File: src/rtl/n_register_chain_pkg.sv
// Shared constants for the matrix-multiply operand skew lines.
// Defaults for the word width and the skew depth live here.
package n_register_chain_pkg;

    localparam int DATA_W     = 16;
    localparam int SKEW_DEPTH = 4;

endpackage : n_register_chain_pkg

File: src/rtl/n_register_chain_register_stage.sv
// One W-bit delay-line stage: a plain D flop with a synchronous clear.
module register_stage #(
    parameter int W = 16
) (
    input  logic         Clock,
    input  logic         Reset,
    input  logic [W-1:0] i_d,
    output logic [W-1:0] o_q
);

    logic [W-1:0] r_q;

    // Reset takes priority over the incoming word on the same edge.
    always_ff @(posedge Clock) begin
        if (Reset) begin
            r_q <= '0;
        end else begin
            r_q <= i_d;
        end
    end

    assign o_q = r_q;

endmodule : register_stage

File: src/rtl/n_register_chain.sv
// Parameterised delay line: a word on 'in' appears on 'out' N rising edges later.
// Used to skew and align operand streams between matrix-multiply processing elements.
module n_register_chain
    import n_register_chain_pkg::*;
#(
    parameter int N = SKEW_DEPTH,
    parameter int W = DATA_W
) (
    input  logic         Clock,
    input  logic         Reset,
    input  logic [W-1:0] in,
    output logic [W-1:0] out
);

    generate
        if (N < 0 || W < 1) begin : g_illegal
            $error("n_register_chain: N must be >= 0 and W must be >= 1");
            assign out = '0;
        end else if (N == 0) begin : g_passthrough
            // Zero depth degenerates to a wire; clock and reset have no effect.
            logic w_unused;
            assign w_unused = Clock ^ Reset;
            assign out      = in;
        end else begin : g_chain
            logic [N-1:0][W-1:0] w_stage;

            for (genvar k = 0; k < N; k++) begin : g_stage
                logic [W-1:0] w_stageIn;

                if (k == 0) begin : g_head
                    assign w_stageIn = in;
                end else begin : g_link
                    assign w_stageIn = w_stage[k-1];
                end

                register_stage #(
                    .W(W)
                ) u_stage (
                    .Clock (Clock),
                    .Reset (Reset),
                    .i_d   (w_stageIn),
                    .o_q   (w_stage[k])
                );
            end

            assign out = w_stage[N-1];
        end
    endgenerate

endmodule : n_register_chain

File: config.mk
export PLATFORM = ihp-sg13g2
export DESIGN_NAME = n_register_chain
export DESIGN_NICKNAME = d
export VERILOG_FILES = /design/src/rtl/n_register_chain_pkg.sv /design/src/rtl/n_register_chain_register_stage.sv /design/src/rtl/n_register_chain.sv
export SDC_FILE = /design/constraint.sdc
export NUM_CORES = 1
export LEC_CHECK = 0
export ABC_CLOCK_PERIOD_IN_PS = 800
export BUFFER_PORTS_ARGS = -buffer_cell sg13g2_buf_2
export CELL_PAD_IN_SITES_DETAIL_PLACEMENT = 0
export CELL_PAD_IN_SITES_GLOBAL_PLACEMENT = 2
export CORE_MARGIN = 22
export CORE_UTILIZATION = 46
export DETAILED_ROUTE_END_ITERATION = 7
export PLACE_DENSITY_LB_ADDON = 0.1
export SLEW_MARGIN = 40
export SYNTH_ARGS = -nofsm -noshare
export SYNTH_HDL_FRONTEND = slang
export SYNTH_SLANG_ARGS = --single-unit
File: constraint.sdc
create_clock -name Clock -period 0.8 [get_ports Clock]
set_clock_uncertainty 0.1 [all_clocks]
set_input_delay 0.16 -clock Clock [delete_from_list [all_inputs] [get_ports Clock]]
set_output_delay 0.16 -clock Clock [all_outputs]
set_load 0.02 [all_outputs]
==> results of run 1 <==
## layer usage
metal,vias up,share of wire,wire length [um]
Metal2,368,0.56,2360
Metal5,-,0,0
Metal3,2,0.44,1820
Metal4,0,0.00072,3
Metal1,684,-,-
## cells in the final DEF (no fill, tap or decap)
master,instances
tiehi,64
nor2b_2,60
dfrbpq_1,62
buf_2,23
dfrbpq_2,2
buf_8,34
buf_4,1
buf_1,5
dlygate4sd3_1,17
nor2b_1,4
## worst paths after layout
kind	depth (start not counted)	slack (ns)	end
max	1	-0.06	out[13]
min	1	0.16	g_chain.g_stage[3].u_stage.o_q[14]
max reg2reg	1	0.32	g_chain.g_stage[2].u_stage.o_q[13]
min reg2reg	1	0.16	g_chain.g_stage[3].u_stage.o_q[14]
## what timing repair did
action / in CTS / in global routing
endpoints found under the setup margin: 16 / 16
endpoints found under the hold margin: 22 / 0
gates resized for setup: 2 / 10
hold buffers: 17 / 0
setup buffers: 0 / 0
## cells by family after synthesis
kind of cell           count (synthesis)
buffers and inverters                  7
and+or+nand+nor                       64
other                                  1
DFF                                   64
## cell usage after synthesis
master / n / area [sq um]
dfrbpq_1: 64 / 3140
nor2b_2: 60 / 762
buf_16: 7 / 318
nor2b_1: 4 / 36.3
tiehi: 1 / 7.26
## final cells by class
type,count,area share
clock buffers,17,0.0683
multi-input cells,64,0.139
flip-flops and latches,64,0.547
tie cells,64,0.0809
repair buffers,63,0.165
## power by group through the flow
stage,logic [uW],registers [uW],clock network [uW]
finish,328,4460,2280
global placement,261,4490,0
global route,353,4460,2470
detailed placement,267,4500,0
floorplan,233,4500,0
CTS,320,4460,2350
## stage by stage
step           power [uW]  TNS, ns
2_1_floorplan        4730        0
3_3_place_gp         4760        0
3_5_place_dp         4760        0
4_1_cts              7120    -1.06
5_1_grt              7280    -1.41
6_report             7060   -0.787
==> impl_metrics.csv, run 1 <==
group,metric,value,unit
logic_synthesis,yosys_register_bits,64,
global_routing,grt_pass1_vias,1205,
critical_path,r2r-start,"g_chain.g_stage[1].u_stage.o_q[13]",
cells_and_area,finish.cell_count_without_fillers,272,
floorplan,die-area,19700,sq um
pwr,leakagePower,0.256,uW
critical_path,crit_path_start_kind,"flop",
cells_and_area,largest_register_ffs,64,
route,route.detailed.wl_per_inst,15.4,um
clock_network,clock-root-buffer,"buf_4",
global_routing,gr-total-overflow,0,
clock_network,clkTransAtPathRegs,0.03,ns
place,numPortBuffers,33,
timing,max_slew_margin,0.925,
logic_synthesis,synth_xor_area_frac,0,
place,numPlacedInstances,238,
global_routing,pin_count_of_the_biggest_net_entering_global_routing,17,
global_routing,grt-busiest-layer,"Metal2",
global_routing,grt_use_metal4,0,
critical_path,cell_by_cell_listing_of_the_critical_path,"buf_8",
floorplan,die_y,140,um
critical_path,cp.arrival,0.60,ns
clock_network,cts-buffers-inserted,17,
global_routing,grt_usage,0.0347,
route,postRouteAntennaNets,0,
pwr,sequentialPowerShare,0.631,
cells_and_area,antenna-diode-count,0,
route,route.vias.total,1054,
hold_path,timing.hold.worst.class,"flop to flop",
pwr,power.ir.vdd_worst,16.2,mV
timing,finalWorstSetupSlack,-0.0565,ns
clock_network,cts-htree-levels,4,
cells_and_area,register_area,3140,sq um
cells_and_area,nFillCells,435,
timing,hold_slack,0.157,ns
critical_path,crit_path_end_kind,"output port",
pwr,power.share.combinational,0.046,
logic_synthesis,yosys.area_share.simple,0.187,
cells_and_area,layout_cell_share_with_drive_strength_beyond_1,0.441,
logic_synthesis,synthesis.area,4260,sq um
cells_and_area,postLayoutCoreUtil,0.633,
logic_synthesis,synth_warnings,1,
floorplan,floorplan.initialDensity,0.469,
route,number_of_drc_violations_after_detailed_routing,0,
logic_synthesis,yosys.cell_types.count,5,
pwr,share_clk_of_total_power,0.322,
logic_synthesis,compound_gate_portion_of_the_synthesized_area,0,
global_routing,metal3_usage,0.0576,
route,detail_route.first_pass.iterations,2,
floorplan,core-area,9070,sq um
place,hpwl,3.11,mm
clock_network,tritoncts_num_sinks,64,
flow_run,cap_viol_max_count,0,
clock_network,buffer_levels_on_the_longest_clock_path,2,
logic_synthesis,avgSynthCellArea,31.3,sq um
critical_path,criticalPathCategory,"flop to output port",
cells_and_area,area_growth_syn_to_layout,34.8,%
pwr,cellPowerDensity,1230,nW/um^2
run_status,outcome,"complete, but fails checks",
hold_path,hp-start,"g_chain.g_stage[2].u_stage.o_q[14]",
timing,worst_tran_pin_value,0.188,ns
global_routing,metal2_usage,0.0845,
timing,final_hold_viol_count,0,
logic_synthesis,synth-seq-area-share,0.736,
critical_path,worst_path_max_delay_cell,"dfrbpq_1",
route,wirelength,4.18,mm
route,drt_first_iter_violations,23,
logic_synthesis,post_synth_inst_count,136,
timing,fmaxAchievable,1170,MHz
critical_path,critPathMaxStageDelay,0.19,ns
run_status,violations,"fanout limit, setup timing",
critical_path,path_buf_inv,1,
global_routing,number_of_antenna_violations_at_the_first_check_in_global_routing,0,
timing,timing.final.setup_violations,16,
critical_path,timing.critical_path.required,0.54,ns
pwr,intPower,6160,uW
critical_path,worst_path_dominant_cell_family,"flip-flops",
logic_synthesis,synth_comb_area_leader,"simple AND/OR/NAND/NOR gates",
pwr,total_switching_power,904,uW
critical_path,crit_path_start,"g_chain.g_stage[3].u_stage.o_q[13]",
place,dp_slack,0.0819,ns
place,finalWeightedCongestion,0.510,
route,vias_per_cell,3.88,
pwr,sw_frac_of_total,0.128,
floorplan,placementRows,25,
cells_and_area,multi_input_comb_area,798,sq um
timing,unrepaired_setup_endpoints_after_global_routing,"true",
clock_network,clock_latency,0.33,ns
timing,final.period_utilization,1.07,
timing,fanout_violations,1,
floorplan,floorplan.io_pins,34,
global_routing,wire_length_of_the_first_global_routing_pass,7.03,mm
logic_synthesis,synth.mux.area_fraction,0,
critical_path,critical_path.max_fanout,1,
cells_and_area,num-nets-final,292,
floorplan,width_of_the_die,140,um
timing,finalCriticalPeriod,0.856,ns
timing,slew_viol_final,0,
cells_and_area,postLayoutCellArea,5740,sq um
floorplan,well_tap_count,0,
place,placement.cell_area,4920,sq um
clock_network,tritoncts_clock_tree,"done",
Power figures use the tool's default switching activity.
==> inputs of run 2 (changes only) <==
Settings changed: CORE_UTILIZATION 46 to 45, GPL_TIMING_DRIVEN set to 0, SYNTH_HIERARCHICAL set to 1.
==> run 2 against run 1 <==
Against the previous run:
- the run still ends with fanout limit, setup timing unresolved
- sequential power is essentially flat
- final area is 0.22% higher
- non-clock buffer count decreased by 2
- combinational power fell by 4%
- sequential share of layout area about the same
- total power is 0.34% lower
- flip-flop and latch count unchanged
==> impl_metrics.csv, run 2 <==
group,metric,value,unit
cells_and_area,largest_register_ffs,64,
timing,max_slew_margin,0.926,
route,number_of_drc_violations_after_detailed_routing,0,
clock_network,buffer_levels_on_the_longest_clock_path,2,
global_routing,gr-total-overflow,0,
cells_and_area,final_common_cell,"tiehi",
logic_synthesis,synth_xor_area_frac,0,
clock_network,clock-root-buffer,"buf_4",
route,wirelength,4.02,mm
critical_path,critical_path.max_fanout,1,
route,route.vias.total,1040,
global_routing,metal2_usage,0.0847,
timing,fmaxAchievable,1170,MHz
floorplan,width_of_the_die,139,um
clock_network,tritoncts_num_sinks,64,
critical_path,critPathMaxStageDelay,0.19,ns
cells_and_area,layout_cell_share_with_drive_strength_beyond_1,0.385,
logic_synthesis,synth.mux.area_fraction,0,
floorplan,placementRows,24,
logic_synthesis,synthesis.area,4070,sq um
route,postRouteAntennaNets,0,
critical_path,criticalPathCategory,"flop to output port",
logic_synthesis,avgSynthCellArea,29.9,sq um
run_status,outcome,"complete, but fails checks",
clock_network,clock_latency,0.32,ns
floorplan,floorplan.io_pins,34,
logic_synthesis,synth_top_area_share,0.770,
logic_synthesis,ys_dominant_reg_cell,"dfrbpq_1",
timing,timing.final.setup_violations,16,
critical_path,cell_by_cell_listing_of_the_critical_path,"buf_8",
global_routing,grt_pass1_vias,1189,
clock_network,tritoncts_clock_tree,"done",
logic_synthesis,compound_gate_portion_of_the_synthesized_area,0,
global_routing,grt_use_metal4,0,
global_routing,pin_count_of_the_biggest_net_entering_global_routing,17,
logic_synthesis,post-synth-top-count-cell,"dfrbpq_1",
cells_and_area,highest_count_cells_in_the_layout_ignoring_fill_and_taps,"64 x tiehi, 59 x dfrbpq_1, 40 x nor2b_2",
cells_and_area,num-nets-final,290,
route,detail_route.first_pass.iterations,2,
logic_synthesis,synth_area_leaders,"dfrbpq_1 77%, nor2b_2 12%, nor2b_1 5.3%",
floorplan,core-area,8620,sq um
pwr,cellPowerDensity,1220,nW/um^2
global_routing,wire_length_of_the_first_global_routing_pass,6.70,mm
global_routing,grt_usage,0.0337,
logic_synthesis,yosys.cell_types.count,5,
critical_path,timing.reg2reg.setup_slack,0.31,ns
clock_network,cts-htree-levels,4,
timing,finalWorstSetupSlack,-0.0564,ns
cells_and_area,nFillCells,391,
logic_synthesis,synth_comb_area_leader,"simple AND/OR/NAND/NOR gates",
hold_path,hp-start,"Reset",
route,vias_per_cell,3.85,
critical_path,crit_path_start,"g_chain.g_stage[3].u_stage/o_q[2]",
timing,final.period_utilization,1.07,
global_routing,grt-busiest-layer,"Metal2",
critical_path,timing.critical_path.required,0.54,ns
logic_synthesis,synth-seq-area-share,0.770,
logic_synthesis,yosys.area_share.simple,0.178,
timing,totalNegativeSetupSlack,-0.701,ns
cells_and_area,antenna-diode-count,0,
timing,slew_viol_final,0,
critical_path,r2r-start,"g_chain.g_stage[2].u_stage/o_q[2]",
critical_path,worst_path_dominant_cell_family,"flip-flops",
route,route.detailed.wl_per_inst,14.9,um
place,hpwl,2.81,mm
logic_synthesis,yosys.area.top_type,"dfrbpq_1",
run_status,violations,"fanout limit, setup timing",
place,numPortBuffers,33,
route,drt_first_iter_violations,40,
clock_network,clkTransAtPathRegs,0.03,ns
timing,finalCriticalPeriod,0.856,ns
global_routing,metal3_usage,0.0537,
timing,worst_tran_pin_value,0.185,ns
global_routing,number_of_antenna_violations_at_the_first_check_in_global_routing,0,
logic_synthesis,synth_warnings,7,
timing,fanout_violations,2,
timing,unrepaired_setup_endpoints_after_global_routing,"true",
critical_path,cp.arrival,0.60,ns
logic_synthesis,yosys-top-cells-count,"64 x dfrbpq_1, 40 x nor2b_2, 24 x nor2b_1",
pwr,power.ir.vdd_worst,7.76,mV
floorplan,well_tap_count,0,
place,finalWeightedCongestion,0.509,
critical_path,path_buf_inv,1,
timing,hold_slack,0.0994,ns
cells_and_area,area_growth_syn_to_layout,41.3,%
clock_network,cts_setup_buffers,0,
logic_synthesis,post_synth_inst_count,136,
flow_run,cap_viol_max_count,0,
logic_synthesis,yosys_register_bits,64,
critical_path,crit_path_end_kind,"output port",
clock_network,cts-buffers-inserted,17,
critical_path,worst_path_max_delay_cell,"dfrbpq_1",
floorplan,die-area,19400,sq um
timing,final_hold_viol_count,0,
floorplan,die_y,139,um
pwr,leakagePower,0.231,uW
critical_path,crit_path_start_kind,"flop",
hold_path,timing.hold.worst.class,"input port to flop",
floorplan,floorplan.initialDensity,0.472,
==> run 2: cell count changes after synthesis <==
cell / previous run / this run
buf_16: 7 / 4
nor2b_1: 4 / 24
nor2b_2: 60 / 40
tiehi: 1 / 4
==> run 2: routing by layer <==
layer	part of all wire	vias to the layer above	wire, um
Metal4	0	0	0
Metal2	0.59	366	2360
Metal3	0.41	0	1660
Metal5	0	-	0
Metal1	-	674	-
==> run 2: final timing paths <==
path | to | cells past startpoint
worst max-delay path | out[2] | 1
worst min-delay path | g_chain.g_stage[1].u_stage/o_q[15] | 4
worst max register to register | g_chain.g_stage[3].u_stage/o_q[2] | 1
worst min register to register | g_chain.g_stage[2].u_stage/o_q[1] | 1
==> run 2: final cells by class <==
type                    instances  area (sq um)  share of cell area
multi-input cells              64           726               0.126
tie cells                      64           464              0.0807
repair buffers                 57           846               0.147
plain buffers                   4           181              0.0315
flip-flops and latches         64          3140               0.547
clock buffers                  17           392              0.0681
==> run 2: power by group <==
group | internal, uW | switching (uW) | total [uW]
sequential | 4450 | 15.1 | 4460
combinational | 207 | 108 | 315
clock | 1500 | 764 | 2260
==> run 2: what timing repair did <==
| action | CTS | global route |
|---|---|---|
| setup endpoints to repair | 24 | 29 |
| endpoints found under the hold margin | 16 | 0 |
| hold buffers | 16 | 0 |
| gates resized for setup | 4 | 21 |
==> run 2: per-stage QoR <==
| stage | instances | area, sq um | util | setup slack [ns] | power [uW] |
|---|---|---|---|---|---|
| floorplan | 196 | 4510 | - | 0.325 | 4670 |
| global placement | 229 | 4810 | 0.557 | -0.0948 | 4730 |
| detailed placement | 235 | 4850 | 0.563 | -0.413 | 4740 |
| CTS | 268 | 5550 | 0.644 | -0.0657 | 7070 |
| global route | 270 | 5750 | 0.667 | -0.104 | 7270 |
| finish | 270 | 5750 | 0.667 | -0.0564 | 7040 |
==> run 2: kinds of logic after synthesis <==
logic type | after synthesis
AND/OR/NAND/NOR | 64
buffers and inverters | 4
other | 4
flip-flops | 64
==> inputs of run 3 (changes only) <==
Settings changed: ABC_CLOCK_PERIOD_IN_PS 800 to 1000.
Clock period 0.8 ns to 1 ns, I/O delays scaled along.
==> run 3 against run 2 <==
Against the previous run:
- the run ends with fanout limit unresolved
- die area unchanged
- final cell count stayed put
- hold slack better by 0.036 ns
- critical endpoint is now g_chain.g_stage[0].u_stage/o_q[9]
- final area fell by 4.1%
- largest cell class unchanged
==> impl_metrics.csv, run 3 (synthesis results as in run 2) <==
group,metric,value,unit
clock_network,clock-root-buffer,"buf_4",
critical_path,timing.reg2reg.setup_slack,0.51,ns
floorplan,die_y,139,um
route,route.vias.total,1056,
timing,max_slew_margin,0.896,
timing,fanout_violations,2,
pwr,total_power,5610,uW
cells_and_area,area_growth_syn_to_layout,35.5,%
floorplan,floorplan.io_pins,34,
critical_path,path_buf_inv,5,
place,finalWeightedCongestion,0.509,
hold_path,hold-path-endpoint,"g_chain.g_stage[1].u_stage/o_q[15]",
route,detail_route.first_pass.iterations,2,
timing,hold_slack,0.136,ns
route,wirelength,3.92,mm
cells_and_area,nFillCells,412,
global_routing,grt_pass1_vias,1189,
cells_and_area,register_area,3140,sq um
cells_and_area,largest_register_ffs,64,
floorplan,core-area,8620,sq um
run_status,violations,"fanout limit",
route,number_of_drc_violations_after_detailed_routing,0,
hold_path,timing.hold.worst_path_depth,4,
cells_and_area,multi_input_comb_area,726,sq um
global_routing,pin_count_of_the_biggest_net_entering_global_routing,17,
flow_run,cap_viol_max_count,0,
cells_and_area,antenna-diode-count,0,
floorplan,well_tap_count,0,
route,postRouteAntennaNets,0,
critical_path,rr_endpoint,"g_chain.g_stage[3].u_stage/o_q[6]",
critical_path,crit_path_start_kind,"input port",
timing,slew_viol_final,0,
cells_and_area,layout_cell_share_with_drive_strength_beyond_1,0.348,
clock_network,clkTransAtPathRegs,0.03,ns
critical_path,cp.arrival,1.01,ns
global_routing,grt_usage,0.0337,
pwr,power.ir.vdd_worst,6.24,mV
clock_network,cts-htree-levels,4,
route,vias_per_cell,3.91,
floorplan,floorplan.initialDensity,0.472,
timing,finalCriticalPeriod,0.905,ns
critical_path,most_numerous_cell_on_the_critical_path,"buf_1",
cells_and_area,num-nets-final,290,
floorplan,placementRows,24,
critical_path,critPathMaxStageDelay,0.25,ns
timing,unrepaired_setup_endpoints_after_global_routing,"false",
global_routing,metal3_usage,0.0537,
critical_path,crit_path_end_kind,"flop",
critical_path,worst_path_max_delay_cell,"buf_1",
global_routing,grt_use_metal4,0,
critical_path,worst-r2r-cell-count,1,
hold_path,timing.hold.worst.class,"input port to flop",
route,metal3WireLength,1.69,mm
place,numPortBuffers,33,
route,route.detailed.wl_per_inst,14.5,um
clock_network,tritoncts_num_sinks,64,
clock_network,buffer_levels_on_the_longest_clock_path,2,
floorplan,die-area,19400,sq um
clock_network,clock_latency,0.32,ns
global_routing,grt-busiest-layer,"Metal2",
route,metal4_routed_wirelength,0,um
critical_path,critical_path.max_fanout,8,
route,drt_first_iter_violations,30,
global_routing,gr-total-overflow,0,
critical_path,worst_path_dominant_cell_family,"buffers and inverters",
clock_network,cts-buffers-inserted,17,
route,route.layer.metal2.wl,2.22,mm
floorplan,width_of_the_die,139,um
critical_path,timing.critical_path.required,1.10,ns
critical_path,criticalPathCategory,"input port to flop",
global_routing,wire_length_of_the_first_global_routing_pass,6.70,mm
critical_path,r2r-start,"g_chain.g_stage[2].u_stage/o_q[6]",
pwr,leakagePower,0.235,uW
global_routing,metal2_usage,0.0847,
place,hpwl,2.81,mm
timing,fmaxAchievable,1110,MHz
run_status,outcome,"complete, but fails checks",
clock_network,cts_setup_buffers,0,
critical_path,cell_by_cell_listing_of_the_critical_path,"buf_2, buf_1, buf_1, buf_16, buf_1, nor2b_2",
timing,final.period_utilization,0.905,
timing,final_hold_viol_count,0,
timing,timing.final.setup_violations,0,
pwr,cellPowerDensity,1020,nW/um^2
hold_path,hp-start,"Reset",
timing,worst_tran_pin_value,0.261,ns
cells_and_area,highest_count_cells_in_the_layout_ignoring_fill_and_taps,"64 x dfrbpq_1, 64 x tiehi, 40 x nor2b_2",
clock_network,tritoncts_clock_tree,"done",
global_routing,number_of_antenna_violations_at_the_first_check_in_global_routing,0,
==> run 3: cell count changes in the layout (fill, tap and decap cells not counted) <==
| cell | previous run | this run |
|---|---|---|
| buf_1 | 3 | 8 |
| dfrbpq_1 | 59 | 64 |
| buf_8 | 31 | 16 |
| dfrbpq_2 | 5 | 0 |
| buf_2 | 23 | 33 |
==> run 3: how the worst max path moves through the flow <==
stage,cells past startpoint,slack [ns],to,from
floorplan,2,0.48,g_chain.g_stage[0].u_stage/o_q[10],Reset
global route,6,0.03,g_chain.g_stage[3].u_stage/o_q[6],Reset
detailed placement,6,-0.25,g_chain.g_stage[3].u_stage/o_q[6],Reset
finish,6,0.1,g_chain.g_stage[0].u_stage/o_q[9],Reset
CTS,6,0.08,g_chain.g_stage[3].u_stage/o_q[6],Reset
global placement,3,0.07,g_chain.g_stage[3].u_stage/o_q[12],Reset
==> run 3: area by class of cell <==
| type | instances | area share |
|---|---|---|
| Buffer | 4 | 0.0329 |
| Clock buffer | 17 | 0.0710 |
| Multi-Input combinational cell | 64 | 0.132 |
| Sequential cell | 64 | 0.568 |
| Tie cell | 64 | 0.0842 |
| Timing Repair Buffer | 57 | 0.112 |
==> run 3: routing by layer <==
| layer | part of all wire | up-vias |
|---|---|---|
| Metal5 | 0 | - |
| Metal4 | 0 | 0 |
| Metal3 | 0.43 | 0 |
| Metal2 | 0.57 | 382 |
| Metal1 | - | 674 |
==> run 3: stage by stage <==
step	cells	utilization	instance area [sq um]	setup WS, ns	TNS [ns]
final	270	0.640	5520	0.0953	0
after global routing	270	0.640	5520	0.0277	0
after CTS	268	0.638	5500	0.0797	0
after detailed placement	235	0.563	4850	-0.253	-2.19
after global placement	229	0.557	4810	0.0652	0
after floorplan	196	-	4510	0.485	0
==> run 3: repair_timing <==
action | CTS | global route
endpoints found under the hold margin | 16 | 0
hold buffers | 16 | 0
resized for setup | 0 | 0
==> run 3: power breakdown <==
part / total [uW] / switching [uW] / internal (uW)
clock: 1810 / 608 / 1200
sequential: 3560 / 10.1 / 3550
combinational: 238 / 86.1 / 152
